## config.mk

```make
export PLATFORM = ihp-sg13g2
export DESIGN_NAME = monitor_contador16
export DESIGN_NICKNAME = d
export VERILOG_FILES = /design/src/rtl/monitor_contador16.sv
export SDC_FILE = /design/constraint.sdc
export NUM_CORES = 1
export LEC_CHECK = 0
export ABC_AREA = 1
export BUFFER_PORTS_ARGS = -buffer_cell sg13g2_buf_2
export CAP_MARGIN = 20
export CORE_AREA = 20 20 133 136
export DETAILED_ROUTE_END_ITERATION = 6
export DIE_AREA = 0 0 153 156
export PLACE_DENSITY = 0.81
export SLEW_MARGIN = 20
export SYNTH_ARGS = -nofsm -noshare
export SYNTH_HDL_FRONTEND = slang
export SYNTH_SLANG_ARGS = --single-unit
```

## constraint.sdc

```tcl
create_clock -name clk -period 2.32 [get_ports clk]
set_input_delay 0.464 -clock clk [delete_from_list [all_inputs] [get_ports clk]]
set_output_delay 0.464 -clock clk [all_outputs]
set_load 0.05 [all_outputs]
```

## src/rtl/monitor_contador16.sv

```systemverilog
// Lockstep reference monitor for the 16-bit cascaded counter: tracks the expected
// Q/RCO every clock and reports mismatches as pulse, sticky flag, count and snapshot.
module monitor_contador16 #(
  parameter int ERR_W  = 8,
  parameter bit RESYNC = 1'b1
) (
  input  logic             clk,
  input  logic             reset,
  input  logic             enb,
  input  logic [1:0]       modo,
  input  logic [15:0]      D,
  input  logic [15:0]      Q,
  input  logic             RCO,
  output logic             sincronizado,
  output logic             error,
  output logic             error_pegajoso,
  output logic [ERR_W-1:0] cuenta_errores,
  output logic [15:0]      q_esperado,
  output logic [15:0]      q_error
);

  typedef enum logic {SYNC = 1'b0, TRACK = 1'b1} state_t;

  localparam logic [ERR_W-1:0] CNT_MAX = {ERR_W{1'b1}};
  localparam logic [ERR_W-1:0] CNT_ONE = {{(ERR_W-1){1'b0}}, 1'b1};

  state_t            state_r, state_s;
  logic [15:0]       m_r, m_s;
  logic              r_r, r_s;
  logic              error_r, error_s;
  logic              pegajoso_r, pegajoso_s;
  logic [ERR_W-1:0]  cuenta_r, cuenta_s;
  logic [15:0]       qerr_r, qerr_s;
  logic              mis_s;
  logic              load_s;
  logic [15:0]       base_s;
  logic [16:0]       nxt_s;

  // Counter behaviour for one edge: returns {carry, next value}.
  function automatic logic [16:0] paso(input logic [15:0] v, input logic e,
                                       input logic [1:0] md, input logic [15:0] d);
    logic [16:0] res;
    res = {1'b0, v};
    if (e) begin
      case (md)
        2'b00:   res = {(v == 16'hFFFF), v + 16'd1};
        2'b01:   res = {(v == 16'h0000), v - 16'd1};
        2'b10:   res = {(v < 16'd3), v - 16'd3};
        2'b11:   res = {1'b0, d};
        default: res = {1'b0, v};
      endcase
    end else begin
      res = {1'b0, v};
    end
    return res;
  endfunction

  // Next-state, model update and mismatch bookkeeping.
  always_comb begin
    state_s    = state_r;
    m_s        = m_r;
    r_s        = r_r;
    error_s    = 1'b0;
    pegajoso_s = pegajoso_r;
    cuenta_s   = cuenta_r;
    qerr_s     = qerr_r;
    mis_s      = 1'b0;
    load_s     = enb && (modo == 2'b11);
    base_s     = m_r;
    nxt_s      = {r_r, m_r};
    case (state_r)
      SYNC: begin
        r_s = 1'b0;
        if (load_s) begin
          state_s = TRACK;
          m_s     = D;
        end else begin
          state_s = SYNC;
        end
      end
      TRACK: begin
        mis_s = (Q != m_r) || (RCO != r_r);
        if (mis_s) begin
          error_s    = 1'b1;
          pegajoso_s = 1'b1;
          if (cuenta_r != CNT_MAX) begin
            cuenta_s = cuenta_r + CNT_ONE;
          end else begin
            cuenta_s = cuenta_r;
          end
          // Only the first bad value is kept.
          if (!pegajoso_r) begin
            qerr_s = Q;
          end else begin
            qerr_s = qerr_r;
          end
        end else begin
          error_s = 1'b0;
        end
        if (mis_s && RESYNC && !load_s) begin
          state_s = SYNC;
          r_s     = 1'b0;
        end else begin
          base_s = (mis_s && !RESYNC) ? Q : m_r;
          nxt_s  = paso(base_s, enb, modo, D);
          m_s    = nxt_s[15:0];
          r_s    = nxt_s[16];
        end
      end
      default: begin
        state_s = SYNC;
        r_s     = 1'b0;
      end
    endcase
  end

  // State and output registers with synchronous reset.
  always_ff @(posedge clk) begin
    if (reset) begin
      state_r    <= SYNC;
      m_r        <= 16'h0000;
      r_r        <= 1'b0;
      error_r    <= 1'b0;
      pegajoso_r <= 1'b0;
      cuenta_r   <= {ERR_W{1'b0}};
      qerr_r     <= 16'h0000;
    end else begin
      state_r    <= state_s;
      m_r        <= m_s;
      r_r        <= r_s;
      error_r    <= error_s;
      pegajoso_r <= pegajoso_s;
      cuenta_r   <= cuenta_s;
      qerr_r     <= qerr_s;
    end
  end

  assign sincronizado   = (state_r == TRACK);
  assign error          = error_r;
  assign error_pegajoso = pegajoso_r;
  assign cuenta_errores = cuenta_r;
  assign q_esperado     = m_r;
  assign q_error        = qerr_r;

endmodule

```

# [After elaboration in Yosys (flattened, before gate mapping)]
# Cells that the tools add are included.
[word_totals] ff_bits=44 in_bits=38
[op_classes] n_addsub=4 order_cmp=1 eq_ne=10 n_mux=11 n_bitwise=2 reduce_logical=11
[op_table] cell="$pmux 17 s4" count=1
[op_table] cell="$mux 16" count=2
[op_table] cell="$pmux 16 s2" count=1
[op_table] cell="$mux 17" count=1
[op_table] cell="$add 16x1->16 const B" count=1
[op_table] cell="$eq 16x16->1 const B" count=1
[op_table] cell="$logic_not 16->1" count=1
[op_table] cell="$lt 16x2->1 const B" count=1
[op_table] cell="$ne 16x16->1" count=1
[op_table] cell="$sub 16x1->16 const B" count=1
[op_table] cell="$sub 16x2->16 const B" count=1
[op_table] cell="$reduce_and 3->1" count=3
[op_table] cell="$add 8x1->8 const B" count=1
[op_table] cell="$ne 8x8->1 const B" count=1
[op_table] cell="$ne 2x2->1 const B" count=3
[op_table] cell="$eq 2x2->1 const B" count=2
[op_table] cell="$mux 1" count=4
[op_table] cell="$pmux 1 s2" count=2
[op_table] cell="$eq 2x1->1 const B" count=1
[op_table] cell="$logic_and 1x1->1" count=2
[op_table] cell="$logic_not 2->1" count=1
[op_table] cell="$not 1->1" count=2
[op_table] cell="$reduce_and 2->1" count=1
[op_table] cell="$reduce_or 2->1" count=1
[op_table] cell="other kinds (3)" count=3

# [Logic depth before layout (Yosys ltp)]
# Gate-level depths: netlist of the first run.
[depth] ltp_word=6 ltp_mapped=23

# [Worst setup path before layout of the first run]
# Ideal clock, no wire load.
[synth_timing] kind="input -> register" start="input port modo[0]" end="register m_r[14] (netlist: q_esperado[14])" arrival_time_ns=1.819 required_ns=2.197 setup_slack_ns=0.377 cell_stages=20 path_buffers=2 cell_sequence="buf_16 nand2_2 buf_8 a21oi_2 nand3_1 nand2_2 nand3_1 nand2_2 nand3_1 nand2_2 nand2_2 o21ai_1 nand3_1 nand3_1 nand2_2 nand2_2 nand3_1 nand2_2 nand2_2 a21oi_2"
[synth_between] elab_chain_cells=6 word_cells_on_any_way=14 cone_classes="eq/ne: 5; mux: 4; reduce/logical: 5"
[synth_rtl] element="start, declared" line_no="10" source="input logic [1:0] modo,"
[synth_rtl] element="branches (longest 6 deep; another with $pmux 17 s4)"
[synth_rtl] element="end signal, assigned" line_no="129" source="m_r <= m_s;"
[synth_rtl] element="end, declared" line_no="28" source="logic [15:0] m_r, m_s;"
# Several ways; the timed one is not identified. The select of a mux whose other input is x is not followed.
# A chain may end at the register's enable or synchronous reset.

# [Worst setup path after layout of the first run]
[layout_timing] start="input port modo[1]" end="register m_r[13] (netlist: q_esperado[13])"
# Same word-level chain as after synthesis.

==> results of run 1 <==
-- power breakdown --
| group | switching, W | internal (W) | total [W] |
|---|---|---|---|
| registers | 0.0000175 | 0.00104 | 0.00106 |
| logic | 0.000179 | 0.0000972 | 0.000276 |
| clock network | 0.000182 | 0.000148 | 0.000330 |
-- cells by family after synthesis --
| family | count (synthesis) | share of synthesized area, % |
|---|---|---|
| AO/OA/AOI/OAI | 144 | 23.2 |
| flip-flops | 44 | 34.8 |
| other | 1 | 0.117 |
| AND/OR/NAND/NOR | 146 | 20.7 |
| XOR/XNOR | 29 | 6.79 |
| buffers and inverters | 92 | 14.4 |
-- registers in the layout, indices dropped and copies added (netlist names) --
register and cells:
error_pegajoso 1, r_r 1, q_esperado 16, cuenta_errores 8, error 1, sincronizado 1, q_error 16
-- placed cells by master (no fill, tap or decap) --
| cell | netlist | final |
|---|---|---|
| inv_2 | 8 | 8 |
| nor2_1 | 35 | 34 |
| nand2b_1 | 3 | 3 |
| nand3_1 | 20 | 20 |
| a22oi_1 | 19 | 19 |
| a221oi_1 | 9 | 9 |
| xnor2_1 | 24 | 24 |
| nor2b_1 | 5 | 5 |
| nor3_1 | 8 | 8 |
| nand2_2 | 11 | 11 |
| nor4_1 | 6 | 6 |
| inv_1 | 54 | 58 |
| and2_1 | 1 | 1 |
| nand4_1 | 8 | 8 |
| o21ai_1 | 51 | 51 |
| a21o_1 | 11 | 11 |
| xor2_1 | 5 | 5 |
| a21oi_1 | 52 | 52 |
| nand2_1 | 33 | 33 |
| or4_1 | 1 | 1 |
| inv_4 | 2 | 2 |
| a21oi_2 | 2 | 2 |
| buf_2 | 1 | 82 |
| tiehi | 1 | 44 |
| and3_1 | 2 | 2 |
| buf_4 | 3 | 9 |
| nor2_2 | 13 | 14 |
| buf_1 | 10 | 24 |
| inv_8 | 1 | 1 |
| dfrbpq_1 | 44 | 44 |
-- area by class of cell --
type	instances	area, sq um
fill	726	5280
timing repair buffer	106	918
clock inverter	4	21.8
sequential	44	2160
tie	44	319
clock buffer	9	131
multi-input combinational	319	3150
inverter	65	392
-- layer usage --
metal   GRT usage (%)  wire length [microns]
Metal5              0                     56
Metal4          0.234                    710
Metal3           12.8                   6530
Metal2           20.3                   6910
-- worst max-delay path by stage --
| stage | from | endpoint | slack, ps |
|---|---|---|---|
| after global placement | modo[1] | q_esperado[15]$_SDFFE_PP0P_ | 130 |
| after floorplan | modo[0] | q_esperado[14]$_SDFFE_PP0P_ | 380 |
| after CTS | modo[1] | q_esperado[13]$_SDFFE_PP0P_ | 220 |
| after detailed placement | modo[1] | q_esperado[13]$_SDFFE_PP0P_ | -20 |
| final | modo[1] | q_esperado[13]$_SDFFE_PP0P_ | 210 |
| after global routing | modo[1] | q_esperado[13]$_SDFFE_PP0P_ | -7 |
-- what timing repair did --
| action | in CTS | in global routing |
|---|---|---|
| resized for setup | 0 | 1 |
| hold buffers | 0 | 0 |
| endpoints found under the setup margin | 0 | 2 |
-- metrics by stage --
step / worst slack, ps / utilization, % / hold slack, ps / cell area [sq um] / total power (W)
floorplan: 377 / - / 413 / 6510 / 0.00129
global placement: 128 / 56.0 / 274 / 6930 / 0.00134
detailed placement: -20.1 / 56.0 / 278 / 6930 / 0.00134
CTS: 217 / 57.3 / 293 / 7080 / 0.00167
global route: -7.27 / 57.3 / 307 / 7090 / 0.00173
finish: 215 / 57.3 / 290 / 7090 / 0.00167
-- worst register-to-register path, stage delays in order (launching register included) --
cell and delay (ps):
dfrbpq_1 250, nand2_2 70, inv_1 60, nor2_2 80, nand2_1 130, nor2_2 90, nand2_1 110, nor2_2 100
inv_1 50, nor2_2 110, inv_2 50, nor2_2 70, inv_1 60, nor2_2 80, inv_2 60, nor2_2 60
inv_1 50, nor2_2 70, nand2_1 70, xnor2_1 100, a22oi_1 100, nand2_2 80, nand2_2 40, a21oi_2 50
==> impl_metrics.json, run 1 <==
{
  "outcome": "completed",
  "global_route.usage.total_pct": 8.07,
  "critical_path_cell_count": 19,
  "worst_slew_pin_slew_ps": 312,
  "timing.final.crit_period_ps": 2110,
  "synthesis.instances": 456,
  "skew_ps": 11.0,
  "layout.cells.non_filler": 591,
  "diodes": 0,
  "dieWidth_microns": 153,
  "detailroute.via_count": 3512,
  "setup_viol": 0,
  "wl_per_cell_microns": 24.0,
  "setup_tns_ps": 0,
  "total_leakage_power_nw": 358,
  "critPathMaxStageDelay_ps": 180,
  "path_class": "in2reg",
  "cts_made_buffers": 9,
  "synth_ff_type": "dfrbpq_1",
  "min_path_cells": 2,
  "holdCritStartpoint": "q_error[10]$_SDFFE_PP0P_",
  "synth_area_leaders": "dfrbpq_1 (35%), a21oi_1 (7.6%), o21ai_1 (7.5%)",
  "hold_path_end": "q_error[10]$_SDFFE_PP0P_",
  "cts.clk_slew.worst_paths_ps": 50,
  "postCtsSetupBuffers": 0,
  "power_density_nw_per_um2": 235,
  "grt_pass1_vias": 3399,
  "post-synth-top-count-cell": "inv_1",
  "worst_setup_path_end_kind": "register",
  "htreeDepth": 3,
  "portBuffers": 80,
  "fp.dieArea_sq_um": 23900,
  "num_io_pins": 81,
  "critical-path-slowest-cell": "buf_1",
  "crit-reg2reg-launch": "q_esperado[0]$_SDFFE_PP0P_",
  "routed_via_density": 5.94,
  "worst_slew_margin_rel_pct": 87.6,
  "synth.top_cells.by_count": "inv_1 (54), a21oi_1 (52), o21ai_1 (51)",
  "max_cap_viol_count": 0,
  "cp.buffers_inverters": 4,
  "synth_top_area_share_pct": 34.8,
  "ys_seq_area_share_pct": 34.8,
  "r2r_slack_ps": 230,
  "initial_antenna_violation_count": 0,
  "antenna_violating_nets_post_route": 0,
  "start_util_pct": 50.1,
  "timing.critical_path.arrival_ps": 2220,
  "critical_path_required_ps": 2430,
  "synth-warning-count": 1,
  "post_synthesis_instance_area_sq_um": 6200,
  "clk_latency_ps": 240,
  "power.ir.vdd_worst_uv": 4050,
  "cp_top_family": "simple AND/OR/NAND/NOR gates",
  "critical_path_peak_fanout": 8,
  "routabilityCongestion": 0.529,
  "critical_path.cell_chain": "buf_2, inv_4, nand2_2, buf_1, nor2_2, inv_1, nand3_1, nand4_1, nand2_1, nand3_1, nand2_1, nand3_1, nand2_1, nand3_1, nand3_1, nand2_1, o21ai_1, nand2_1, a21oi_1",
  "well_tap_count": 0,
  "grt_overflow": 0,
  "final-max-slew-violation-count": 0,
  "fmaxAchievable_mhz": 475,
  "tritoncts_clock_tree": "built",
  "fp.dieH_microns": 156,
  "ffs_latches_synth": 44,
  "tritoncts_num_sinks": 44,
  "firstDrtPassIters": 4,
  "post_route_cells_drive_above_1_share_pct": 21.8,
  "drt_first_iter_violations": 298,
  "area.growth.synth_to_final_pct": 14.3,
  "synth_area_per_cell_sq_um": 13.6,
  "pins_over_their_fanout_limit": 0,
  "dpl.cell_count": 578,
  "r2r_end": "q_esperado[14]$_SDFFE_PP0P_",
  "finalHoldViolCount": 0,
  "portion_of_the_clock_cycle_consumed_by_the_worst_path_in_the_final_layout_pct": 90.7,
  "nNetsFinal": 627,
  "placeableCoreArea_sq_um": 12400,
  "yosysUniqueCellTypes": 32,
  "cp_launch_type": "input port",
  "floorplan.rows": 29,
  "drt-total-wl_microns": 14200,
  "synth.largest_area_cell": "dfrbpq_1",
  "grt_max_degree": 9,
  "cts.path.max_buffers": 2,
  "worstHoldPathType": "reg2reg",
  "hpwl_microns": 11700,
  "worst-r2r-cell-count": 23,
  "drc": 0,
  "root_buffer": "buf_4",
  "grt_pass1_wl_microns": 22100
}
(Power assumes the default switching activity.)
==> run 2: changes to the inputs <==
GPL_TIMING_DRIVEN = 0   (was default)
==> impl_metrics.json, run 2 (same netlist as run 1, synthesis figures left out) <==
{
  "initial_antenna_violation_count": 0,
  "dieWidth_microns": 153,
  "worst_setup_path_end_kind": "register",
  "cp_launch_type": "register",
  "wl_metal2_microns": 7170,
  "cts.path.max_buffers": 2,
  "maxUsedRoutingLayer": "Metal5",
  "multi_input_gate_area_in_the_final_layout_sq_um": 3140,
  "global_route.usage.total_pct": 8.42,
  "routed_via_density": 5.88,
  "power.ir.vdd_worst_uv": 5850,
  "routabilityCongestion": 0.526,
  "tritoncts_num_sinks": 44,
  "layout.cells.most_common": "buf_2",
  "most_frequent_cells_in_the_layout": "buf_2 (81), inv_1 (57), a21oi_1 (52), o21ai_1 (51)",
  "whs_ps": 290,
  "tritoncts_clock_tree": "built",
  "grt_pass1_vias": 3604,
  "rsz0062_at_grt": "false",
  "critical_path.cell_chain": "inv_2, nor2_1, nor3_1, nand4_1, or4_1, nand2b_1, nand2_1, inv_1, buf_1, buf_8, buf_1, a221oi_1",
  "diodes": 0,
  "worstHoldPathType": "reg2reg",
  "drt_first_iter_violations": 223,
  "path_class": "reg2reg",
  "layout.cell_area.non_filler_sq_um": 7520,
  "fillers": 687,
  "htreeDepth": 3,
  "r2r_slack_ps": 140,
  "crit-reg2reg-launch": "q_esperado[7]$_SDFFE_PP0P_",
  "grt_overflow": 0,
  "hpwl_microns": 12400,
  "detailroute.via_count": 3587,
  "start_util_pct": 50.1,
  "dpl_cell_area_sq_um": 7350,
  "finalHoldViolCount": 0,
  "worst_slew_margin_rel_pct": 89.7,
  "outcome": "completed",
  "grt_pass1_wl_microns": 22900,
  "r2r_end": "q_esperado[4]$_SDFFE_PP0P_",
  "endpoint": "q_esperado[4]$_SDFFE_PP0P_",
  "well_tap_count": 0,
  "critical-path-top-cell-by-count": "buf_1",
  "antenna_violating_nets_post_route": 0,
  "placeableCoreArea_sq_um": 12400,
  "post_route_cells_drive_above_1_share_pct": 23.6,
  "num_io_pins": 81,
  "nNetsFinal": 646,
  "setup_viol": 0,
  "routed-wl-metal3_microns": 6880,
  "cts.clk_slew.worst_paths_ps": 60,
  "register_area_sq_um": 2160,
  "critical-path-slowest-cell": "or4_1",
  "timing.final.crit_period_ps": 2180,
  "timing.critical_path.arrival_ps": 2270,
  "critPathMaxStageDelay_ps": 300,
  "fp.dieArea_sq_um": 23900,
  "cts_made_buffers": 9,
  "critical_path_required_ps": 2410,
  "drc": 0,
  "pins_over_their_fanout_limit": 0,
  "worst-r2r-cell-count": 12,
  "worst_slew_pin_slew_ps": 258,
  "total_leakage_power_nw": 344,
  "fp.dieH_microns": 156,
  "clk_latency_ps": 240,
  "portBuffers": 78,
  "firstDrtPassIters": 4,
  "drt-total-wl_microns": 15000,
  "worst_setup_path_startpoint": "q_esperado[7]$_SDFFE_PP0P_",
  "grt_max_degree": 9,
  "skew_ps": 14.9,
  "dr_wl_metal4_microns": 875,
  "wl_per_cell_microns": 24.5,
  "root_buffer": "buf_4",
  "area.growth.synth_to_final_pct": 21.3,
  "postCtsHoldBufs": 0,
  "final-max-slew-violation-count": 0,
  "floorplan.rows": 29,
  "critical_path_peak_fanout": 8,
  "portion_of_the_clock_cycle_consumed_by_the_worst_path_in_the_final_layout_pct": 94.2,
  "power_density_nw_per_um2": 228,
  "max_cap_viol_count": 0,
  "fmaxAchievable_mhz": 458
}
run 2: worst min path at each step:
| stage | from | to | slack (ps) | cells past startpoint |
|---|---|---|---|---|
| 2_1_floorplan | q_error[0]$_SDFFE_PP0P_ | q_error[0]$_SDFFE_PP0P_ | 410 | 2 |
| 3_3_place_gp | q_error[8]$_SDFFE_PP0P_ | q_error[8]$_SDFFE_PP0P_ | 270 | 2 |
| 3_5_place_dp | q_error[14]$_SDFFE_PP0P_ | q_error[14]$_SDFFE_PP0P_ | 280 | 2 |
| 4_1_cts | q_error[14]$_SDFFE_PP0P_ | q_error[14]$_SDFFE_PP0P_ | 290 | 2 |
| 5_1_grt | q_error[8]$_SDFFE_PP0P_ | q_error[8]$_SDFFE_PP0P_ | 300 | 2 |
| 6_report | q_error[14]$_SDFFE_PP0P_ | q_error[14]$_SDFFE_PP0P_ | 290 | 2 |
run 2: layout make-up:
cell class / instances / area share (%)
sequential: 44 / 28.7
multi-input combinational: 319 / 41.8
clock buffer: 9 / 1.74
timing repair buffer: 98 / 11.4
buffer: 27 / 6.61
clock inverter: 4 / 0.290
tie: 44 / 4.25
inverter: 65 / 5.24
run 2: stage by stage:
stage / setup WS, ps / util (%) / std cells / setup TNS, ps / total power [W]
final: 135 / 60.8 / 610 / 0 / 0.00171
after floorplan: 377 / - / 499 / 0 / 0.00129
after global routing: 7.77 / 60.8 / 610 / 0 / 0.00178
after detailed placement: -174 / 59.4 / 595 / -584 / 0.00138
after global placement: 134 / 58.4 / 577 / 0 / 0.00136
after CTS: 72.1 / 60.6 / 608 / 0 / 0.00171
run 2: layer usage:
layer   vias up  GRT usage, %
Metal5        -             0
Metal4        6         0.370
Metal3      162          14.0
Metal2     1583          20.1
Metal1     1836             -
run 2: what timing repair did:
| item | CTS | global route |
|---|---|---|
| setup buffers | 0 | 2 |
| setup endpoints to repair | 0 | 11 |
| resized for setup | 0 | 3 |
run 2: report_power, final:
part	internal [W]	switching (W)	total [W]
logic	0.000123	0.000192	0.000315
clock network	0.000148	0.000193	0.000341
registers	0.00104	0.0000122	0.00105
total	0.00131	0.000397	0.00171
run 2: critical path, delay by kind of cell, from the launching register on:
kind / cells / cell delay [ps]
and+or+nand+nor: 6 / 870
buffers and inverters: 5 / 680
DFF: 1 / 260
AOI/OAI and AO/OA: 1 / 210
==> run 3: changes to the inputs <==
ABC_AREA = default   (was 1)
CORE_AREA = 20 20 136 139   (was 20 20 133 136)
DIE_AREA = 0 0 156 159   (was 0 0 153 156)
PLACE_DENSITY = 0.8   (was 0.81)
SETUP_SLACK_MARGIN = 0.15   (was default)
clock period = 2.52 ns   (was 2.32 ns; I/O delays follow)
==> impl_metrics.json, run 3 <==
{
  "area.growth.synth_to_final_pct": 21.1,
  "ys_seq_area_share_pct": 32.9,
  "portion_of_the_clock_cycle_consumed_by_the_worst_path_in_the_final_layout_pct": 84.4,
  "skew_ps": 6.36,
  "pwr-share-seq_pct": 61.2,
  "tritoncts_clock_tree": "built",
  "num_io_pins": 81,
  "finalHoldViolCount": 0,
  "final-max-slew-violation-count": 0,
  "post_synthesis_instance_area_sq_um": 6550,
  "root_buffer": "buf_4",
  "synth_area_per_cell_sq_um": 13.7,
  "path_class": "reg2reg",
  "diodes": 0,
  "most_frequent_cells_in_the_layout": "buf_2 (82), nand2_1 (59), buf_1 (56), o21ai_1 (54)",
  "floorplan.rows": 30,
  "endpoint": "q_error[14]$_SDFFE_PP0P_",
  "layout.cells.most_common": "buf_2",
  "yosysUniqueCellTypes": 34,
  "p_clk_share_pct": 18.8,
  "grt_overflow": 0,
  "detailroute.via_count": 3988,
  "cp_launch_type": "register",
  "layout.cells.non_filler": 641,
  "cts.clk_slew.worst_paths_ps": 50,
  "cts.path.max_buffers": 2,
  "total_leakage_power_nw": 350,
  "worst_setup_path_end_kind": "register",
  "worstHoldPathType": "reg2reg",
  "finalCoreUtilization_pct": 60.4,
  "synth_ff_type": "dfrbpq_1",
  "grt_pass1_vias": 3832,
  "worst_slew_margin_rel_pct": 79.8,
  "power.switching_w": 0.000371,
  "critPathMaxStageDelay_ps": 260,
  "pins_over_their_fanout_limit": 0,
  "cp_top_family": "buffers and inverters",
  "timing.final.crit_period_ps": 2130,
  "worst-r2r-cell-count": 12,
  "post-synth-top-count-cell": "nand2_1",
  "initial_antenna_violation_count": 0,
  "whs_ps": 297,
  "fp.dieArea_sq_um": 24800,
  "fmaxAchievable_mhz": 470,
  "critical_path_required_ps": 2620,
  "global_route.usage.total_pct": 9.37,
  "hpwl_microns": 14300,
  "nNetsFinal": 677,
  "r2r_slack_ps": 390,
  "well_tap_count": 0,
  "drt_first_iter_violations": 372,
  "fillers": 785,
  "power_frac_comb_pct": 20.0,
  "grt_max_degree": 9,
  "synth_area_leaders": "dfrbpq_1 (33%), o21ai_1 (7.5%), nand2_1 (6.5%)",
  "critical_path_peak_fanout": 8,
  "layout.cell_area.non_filler_sq_um": 7930,
  "wl_per_cell_microns": 27.3,
  "max_cap_viol_count": 0,
  "tritoncts_num_sinks": 44,
  "r2r_end": "q_error[14]$_SDFFE_PP0P_",
  "setup_tns_ps": 0,
  "outcome": "completed",
  "dpl.cell_count": 626,
  "synth_top_area_share_pct": 32.9,
  "dpl_cell_area_sq_um": 7760,
  "routabilityCongestion": 0.492,
  "grt_pass1_wl_microns": 26200,
  "fp.dieH_microns": 159,
  "antenna_violating_nets_post_route": 0,
  "worst_slew_pin_slew_ps": 507,
  "clk_latency_ps": 230,
  "synth-warning-count": 1,
  "power.internal_w": 0.00122,
  "cp.buffers_inverters": 5,
  "critical-path-slowest-cell": "nand4_1",
  "post_route_cells_drive_above_1_share_pct": 20.1,
  "power_density_nw_per_um2": 200,
  "rsz0062_at_grt": "false",
  "routed_via_density": 6.22,
  "critical_path.cell_chain": "buf_8, buf_1, xor2_1, nor4_2, nand4_1, o21ai_1, nand2b_1, buf_8, buf_16, buf_1, nand2_2, a21oi_2",
  "setup_viol": 0,
  "start_util_pct": 49.9,
  "postCtsHoldBufs": 0,
  "portBuffers": 77,
  "synth.largest_area_cell": "dfrbpq_1",
  "critical_path_cell_count": 12,
  "htreeDepth": 3,
  "timing.critical_path.arrival_ps": 2230,
  "sw_share_pct": 23.3,
  "drt-total-wl_microns": 17500,
  "power.ir.vdd_worst_uv": 4300,
  "synth.top_cells.by_count": "nand2_1 (59), o21ai_1 (54), dfrbpq_1 (44)",
  "crit-reg2reg-launch": "q_esperado[8]$_SDFFE_PP0P_",
  "dieWidth_microns": 156,
  "worst_setup_path_startpoint": "q_esperado[8]$_SDFFE_PP0P_",
  "placeableCoreArea_sq_um": 13100,
  "firstDrtPassIters": 4,
  "ffs_latches_synth": 44,
  "synthesis.instances": 478,
  "drc": 0,
  "cts_made_buffers": 9
}
## run 3: worst min path at each step
stage                                  start                        to  slack [ps]  cells after the start
global placement     q_error[1]$_SDFFE_PP0P_   q_error[1]$_SDFFE_PP0P_         290                      2
floorplan           q_error[10]$_SDFFE_PP0P_  q_error[10]$_SDFFE_PP0P_         420                      2
CTS                  q_error[0]$_SDFFE_PP0P_   q_error[0]$_SDFFE_PP0P_         300                      2
detailed placement   q_error[0]$_SDFFE_PP0P_   q_error[0]$_SDFFE_PP0P_         290                      2
global route         q_error[4]$_SDFFE_PP0P_   q_error[4]$_SDFFE_PP0P_         320                      2
finish               q_error[0]$_SDFFE_PP0P_   q_error[0]$_SDFFE_PP0P_         300                      2
## run 3: layer usage
layer / wire [microns] / GRT usage, % / up-vias
Metal1: - / - / 1968
Metal2: 8170 / 22.8 / 1735
Metal3: 7500 / 14.5 / 269
Metal4: 1720 / 1.12 / 16
Metal5: 105 / 0 / -
## run 3: cells by family (layout without fill, tap and decap cells)
| family | count (synthesis) | after routing | synth area share (%) |
|---|---|---|---|
| AOI/OAI and AO/OA | 125 | 125 | 19.5 |
| muxes | 5 | 5 | 1.39 |
| other | 1 | 44 | 0.111 |
| xor gates and xnor gates | 36 | 36 | 7.98 |
| DFF | 44 | 44 | 32.9 |
| and+or+nand+nor | 209 | 209 | 28.5 |
| buffers and inverters | 58 | 178 | 9.53 |
## run 3: per-stage QoR
| step | setup slack [ps] | total power (W) |
|---|---|---|
| global placement | 523 | 0.00128 |
| CTS | 280 | 0.00159 |
| finish | 393 | 0.00159 |
| detailed placement | 244 | 0.00129 |
| global route | 228 | 0.00165 |
| floorplan | 785 | 0.00120 |
## run 3: power by group through the flow
| stage | registers, W | clock network [W] | logic (W) |
|---|---|---|---|
| 6_report | 0.000972 | 0.000298 | 0.000318 |
| 4_1_cts | 0.000972 | 0.000309 | 0.000310 |
| 3_3_place_gp | 0.000985 | 0 | 0.000293 |
| 2_1_floorplan | 0.00101 | 0 | 0.000185 |
| 5_1_grt | 0.000972 | 0.000338 | 0.000340 |
| 3_5_place_dp | 0.000985 | 0 | 0.000309 |
## run 3: area by class of cell
type	instances	area, sq um	area share, %
Clock buffer	9	131	1.65
Timing Repair Buffer	107	916	11.6
Sequential cell	44	2160	27.2
Buffer	46	559	7.05
Clock inverter	4	21.8	0.275
Multi-Input combinational cell	375	3760	47.4
Inverter	12	65.3	0.824
Tie cell	44	319	4.03
## run 3: repair_timing
action                     CTS  global route
resized for setup            0             0
setup buffers                0             2
setup endpoints to repair    0             8
## run 3: worst register-to-register path: stages, from the launching register on
cell	delay [ps]
dfrbpq_1	200
buf_8	80
buf_1	210
xor2_1	150
nor4_2	170
nand4_1	270
o21ai_1	230
nand2b_1	140
buf_8	90
buf_16	70
buf_1	220
nand2_2	100
a21oi_2	70
